## config.mk

```make
export PLATFORM = ihp-sg13g2
export DESIGN_NAME = fmap_stream_tx
export DESIGN_NICKNAME = d
export VERILOG_FILES = /design/src/rtl/fmap_stream_tx.sv
export SDC_FILE = /design/constraint.sdc
export NUM_CORES = 2
export LEC_CHECK = 0
export ABC_AREA = 1
export BUFFER_PORTS_ARGS = -buffer_cell sg13g2_buf_4
export CORE_ASPECT_RATIO = 1.4
export CORE_MARGIN = 30
export CORE_UTILIZATION = 25
export CTS_CLUSTER_DIAMETER = 100
export CTS_CLUSTER_SIZE = 8
export DETAILED_ROUTE_END_ITERATION = 12
export PLACE_DENSITY = 0.44
export SLEW_MARGIN = 15
export SYNTH_ARGS = -nofsm -noshare
export SYNTH_HDL_FRONTEND = slang
export SYNTH_SLANG_ARGS = --single-unit
```

## constraint.sdc

```tcl
create_clock -name clk -period 1.9 [get_ports clk]
set_input_delay 0.19 -clock clk [delete_from_list [all_inputs] [get_ports clk]]
set_output_delay 0.19 -clock clk [all_outputs]
set_load 0.02 [all_outputs]
```

## src/rtl/fmap_stream_tx.sv

```systemverilog
// Frame-store transmitter: captures one HEIGHT x WIDTH feature map written sparsely in raster
// order, then replays it as a gap-free pixel stream with frame_start/frame_end markers.
module fmap_stream_tx #(
    parameter int WIDTH     = 12,
    parameter int HEIGHT    = 12,
    parameter int DATA_BITS = 12
) (
    input  logic                 clk,
    input  logic                 rst_n,
    input  logic                 valid_in,
    input  logic [DATA_BITS-1:0] data_in,
    output logic                 ready_in,
    input  logic                 hold,
    output logic [DATA_BITS-1:0] data_out,
    output logic                 valid_out,
    output logic                 frame_start,
    output logic                 frame_end,
    output logic                 err_drop
);

    localparam int N  = WIDTH * HEIGHT;
    localparam int AW = (N > 1) ? $clog2(N) : 1;
    localparam logic [AW-1:0] LAST = AW'(N - 1);

    typedef enum logic {
        FILL  = 1'b0,
        DRAIN = 1'b1
    } state_e;

    state_e               state_q;
    logic [AW-1:0]        wr_idx_q, wr_idx_d;
    logic [AW-1:0]        rd_idx_q, rd_idx_d;
    logic [DATA_BITS-1:0] data_out_q;
    logic                 valid_out_q;
    logic                 frame_start_q;
    logic                 frame_end_q;
    logic                 err_drop_q;
    logic                 wr_en;

    logic [DATA_BITS-1:0] mem [N];

    assign wr_idx_d = (wr_idx_q == LAST) ? '0 : wr_idx_q + AW'(1);
    assign rd_idx_d = (rd_idx_q == LAST) ? '0 : rd_idx_q + AW'(1);
    assign wr_en    = (state_q == FILL) && valid_in;

    // Frame memory is deliberately left out of reset; a stale frame is never read
    // because reset also returns the FSM to FILL with both indices at zero.
    always_ff @(posedge clk) begin
        if (wr_en) begin
            mem[wr_idx_q] <= data_in;
        end
    end

    always_ff @(posedge clk or negedge rst_n) begin
        if (!rst_n) begin
            state_q       <= FILL;
            wr_idx_q      <= '0;
            rd_idx_q      <= '0;
            data_out_q    <= '0;
            valid_out_q   <= 1'b0;
            frame_start_q <= 1'b0;
            frame_end_q   <= 1'b0;
            err_drop_q    <= 1'b0;
        end else begin
            valid_out_q   <= 1'b0;
            frame_start_q <= 1'b0;
            frame_end_q   <= 1'b0;
            err_drop_q    <= 1'b0;
            case (state_q)
                FILL: begin
                    if (valid_in) begin
                        wr_idx_q <= wr_idx_d;
                        if (wr_idx_q == LAST) begin
                            state_q <= DRAIN;
                        end
                    end
                end
                DRAIN: begin
                    err_drop_q <= valid_in;
                    if (!hold) begin
                        data_out_q    <= mem[rd_idx_q];
                        valid_out_q   <= 1'b1;
                        frame_start_q <= (rd_idx_q == '0);
                        frame_end_q   <= (rd_idx_q == LAST);
                        rd_idx_q      <= rd_idx_d;
                        if (rd_idx_q == LAST) begin
                            state_q <= FILL;
                        end
                    end
                end
            endcase
        end
    end

    assign ready_in    = (state_q == FILL);
    assign data_out    = data_out_q;
    assign valid_out   = valid_out_q;
    assign frame_start = frame_start_q;
    assign frame_end   = frame_end_q;
    assign err_drop    = err_drop_q;

endmodule

```

==> impl_metrics.tcl <==
set metrics [dict create \
    cp_cell_sequence "buf_8 -> nand2_2 -> buf_4 -> buf_2 -> nor2b_1 -> nor2_1 -> nand3_1 -> nand3_1 -> nand2_1 -> nand2_1 -> nand3_1 -> buf_4 -> nor2_1 -> buf_2 -> nor2b_2 -> nand2_2 -> a21oi_2" \
    portBuffers 32 \
    cts.sinks 1761 \
    hold_viol_final 0 \
    final_core_util 0.3054 \
    wire_per_inst_um 35.85 \
    root_buffer "buf_16" \
    fin_skew_ps 26.18 \
    p_leak_nw 27610 \
    ys_warn_count 1 \
    slowest_delay_ps 210 \
    max_slew_margin 0.7154 \
    grt_pass1_wl_um 598800 \
    final_nets 11847 \
    status "complete, but fails checks" \
    p_sw_w 0.01974 \
    totalPowerFinal_w 0.1024 \
    cts.path.max_buffers 4 \
    cts_made_buffers 262 \
    yosysMostFrequentCell "nand2_1" \
    arrival_ps 2290 \
    p_clk_frac 0.313 \
    cp-end-kind "flip-flop" \
    clk_latency_ps 460 \
    fin_ws_ps -52.17 \
    die_y_um 988.3 \
    io_pins 33 \
    ys.flop_type "dfrbpq_1" \
    drc 0 \
    path_class "reg -> reg" \
    htree_levels 5 \
    synth_top_cell_area_share 0.5607 \
    die_w_um 723.0 \
    worstPathRequired_ps 2240 \
    rows 245 \
    sequentialPowerShare 0.592 \
    antenna_found_initial 16 \
    netlist_instances 8920 \
    fin_crit_sh 1.027 \
    grt_util_metal2 0.1919 \
    taps 0 \
    vias_per_cell 5.933 \
    drv_fanout 2 \
    violations "fanout limit, setup timing" \
    setup_viol 8 \
    dpl.cell_count 11548 \
    hpwl_um 331300 \
    ir_worst_vdd_mv 21.70 \
    grt_pass1_vias 71012 \
    crit_slowest_cell "dfrbpq_2" \
    synthTopCellsByCount "2615 x nand2_1, 1822 x o21ai_1, 1761 x dfrbpq_1" \
    rsz0062_at_grt "true" \
    worst_path_most_repeated_cell "nand3_1" \
    start_util 0.2508 \
    cts_tree "done" \
    ys_ff_latch 1761 \
    grt.overflow.total 0 \
    cp_top_family "simple AND/OR/NAND/NOR gates" \
    ant_nets 0 \
    worst_hold_path_type "in -> reg" \
    grt.total_usage 0.07428 \
    timing.setup.tns_ps -213.4 \
    critPathMaxFanout 6 \
    worstMarginPinSlew_ps 713.7 \
    drt-total-wl_um 424800 \
    ys_types 32 \
    comb_power_share 0.095 \
    metal3_usage 0.1108 \
    pwr_density_cell_nw_per_um2 546.3 \
    finalCriticalPeriod_ps 1952 \
    die-area_um2 714600 \
    stdcell_count 11848 \
    clk_pin_slew_ps 30 \
    first_pass_iters 7 \
    internal_power_w 0.08259 \
    yosysTopAreaCell "dfrbpq_1" \
    slew_violations 0 \
    clock.fmax_mhz 512.3 \
    grt_use_metal4 0.001833 \
    vias 70291 \
    syn_avg_cell_area_um2 17.25 \
    post_route_cells_drive_above_1_share 0.1371 \
    drt-initial-drc-count 4148 \
    switching_share 0.1929 \
    gp_routability_congestion 0.4652 \
    synthToLayoutAreaGrowth_pct 21.76 \
    grt.busiest_layer "Metal2" \
    synthTopCellsByArea "dfrbpq_1 56%, nand2_1 12%, o21ai_1 11%" \
    synthesis.area_um2 153900 \
    cp_num_buf_inv 5 \
    grt_max_degree 9 \
    cp-start-kind "flip-flop" \
    ys_seq_area_frac 0.5607 \
    cap_violations 0 \
    fp.coreArea_um2 613400 \
]
## timing repair
item                       4_1_cts  5_1_grt
hold buffers                     8        1
setup endpoints to repair       12       44
pin swaps                       68       29
gates cloned                     0        0
hold endpoints to repair        54        1
gates resized for setup        256       83
setup buffers                   18        3
## state kept, by name, summed over array words and instances, names as in the netlist
signal and count:
mem 1728, data_out 12, rd_idx_q 8, wr_idx_q 8
err_drop 1, frame_end 1, frame_start 1, state_q 1
valid_out 1
## power by group through the flow
stage / Clock, W / Combinational [W] / Sequential, W
after floorplan: 0 / 0.00607 / 0.0602
after global placement: 0 / 0.00931 / 0.0609
after detailed placement: 0 / 0.00945 / 0.0610
after CTS: 0.0323 / 0.00967 / 0.0606
after global routing: 0.0337 / 0.0109 / 0.0610
final: 0.0321 / 0.00969 / 0.0606
## final cells by class
class                           count  area, µm²
Multi-Input combinational cell   6086      52050
Inverter                          131      794.7
Clock buffer                      266      12040
Tie cell                         1728      12540
Antenna cell                       13      70.76
Fill cell                       40762     426100
Clock inverter                      2      14.52
Timing Repair Buffer             1861      23560
Sequential cell                  1761      86270
## layout by cell type (no fill, tap or decap), types with 7 or more instances in the layout
master            n
a21oi_1         280
a21oi_2          48
a221oi_1          9
a22oi_1         523
antennanp        13
buf_1           768
buf_16          315
buf_2           359
buf_4           398
buf_8           278
dfrbpq_1       1758
dlygate4sd3_1     9
inv_1           118
inv_2             7
nand2_1        2537
nand2_2          89
nand2b_1         11
nand3_1         211
nand4_1          30
nor2_1          245
nor2_2           73
nor2b_1         108
nor2b_2          26
nor3_1           41
nor3_2           14
o21ai_1        1822
tiehi          1728
xnor2_1           7
## cell families after synthesis
family,after synthesis,synth area share
AOI/OAI and AO/OA,2687,0.1655
xor gates and xnor gates,7,0.0006604
buffers and inverters,1072,0.1057
DFF,1761,0.5607
other,1,0.00004717
and+or+nand+nor,3392,0.1674
## per-layer routing
layer	routed length, µm	vias up
Metal1	-	35541
Metal3	173900	1484
Metal5	142	-
Metal2	236400	33249
Metal4	14330	17
## metrics by stage
step	area, µm²	hold slack, ps	setup slack, ps
after detailed placement	173000	279.2	-569.5
final	187300	238.7	-52.17
after CTS	186800	5.064	-53.42
after floorplan	166400	263.3	488.6
after global placement	173000	274.5	-596.8
after global routing	187300	34.82	-180.0
## final timing paths
kind,slack (ps),end,from,cells past startpoint
setup / recovery,-50,data_out[2],rd_idx_q[1],17
max in group asynchronous,1100,rd_idx_q[1],rst_n,3
hold reg to reg,280,mem[67][2],mem[67][2],2
setup reg to reg,-50,data_out[2],rd_idx_q[1],17
hold / removal,240,mem[96][2],data_in[2],5
min in group asynchronous,340,state_q,rst_n,2
## worst reg2reg max path: stages (launching register included)
cell and delay (ps):
dfrbpq_2 210, buf_8 90, nand2_2 50, buf_4 150, buf_2 180, nor2b_1 60
nor2_1 60, nand3_1 170, nand3_1 70, nand2_1 160, nand2_1 60, nand3_1 80
buf_4 120, nor2_1 110, buf_2 140, nor2b_2 40, nand2_2 40, a21oi_2 50
No activity file was read; power rests on OpenSTA's default activity.
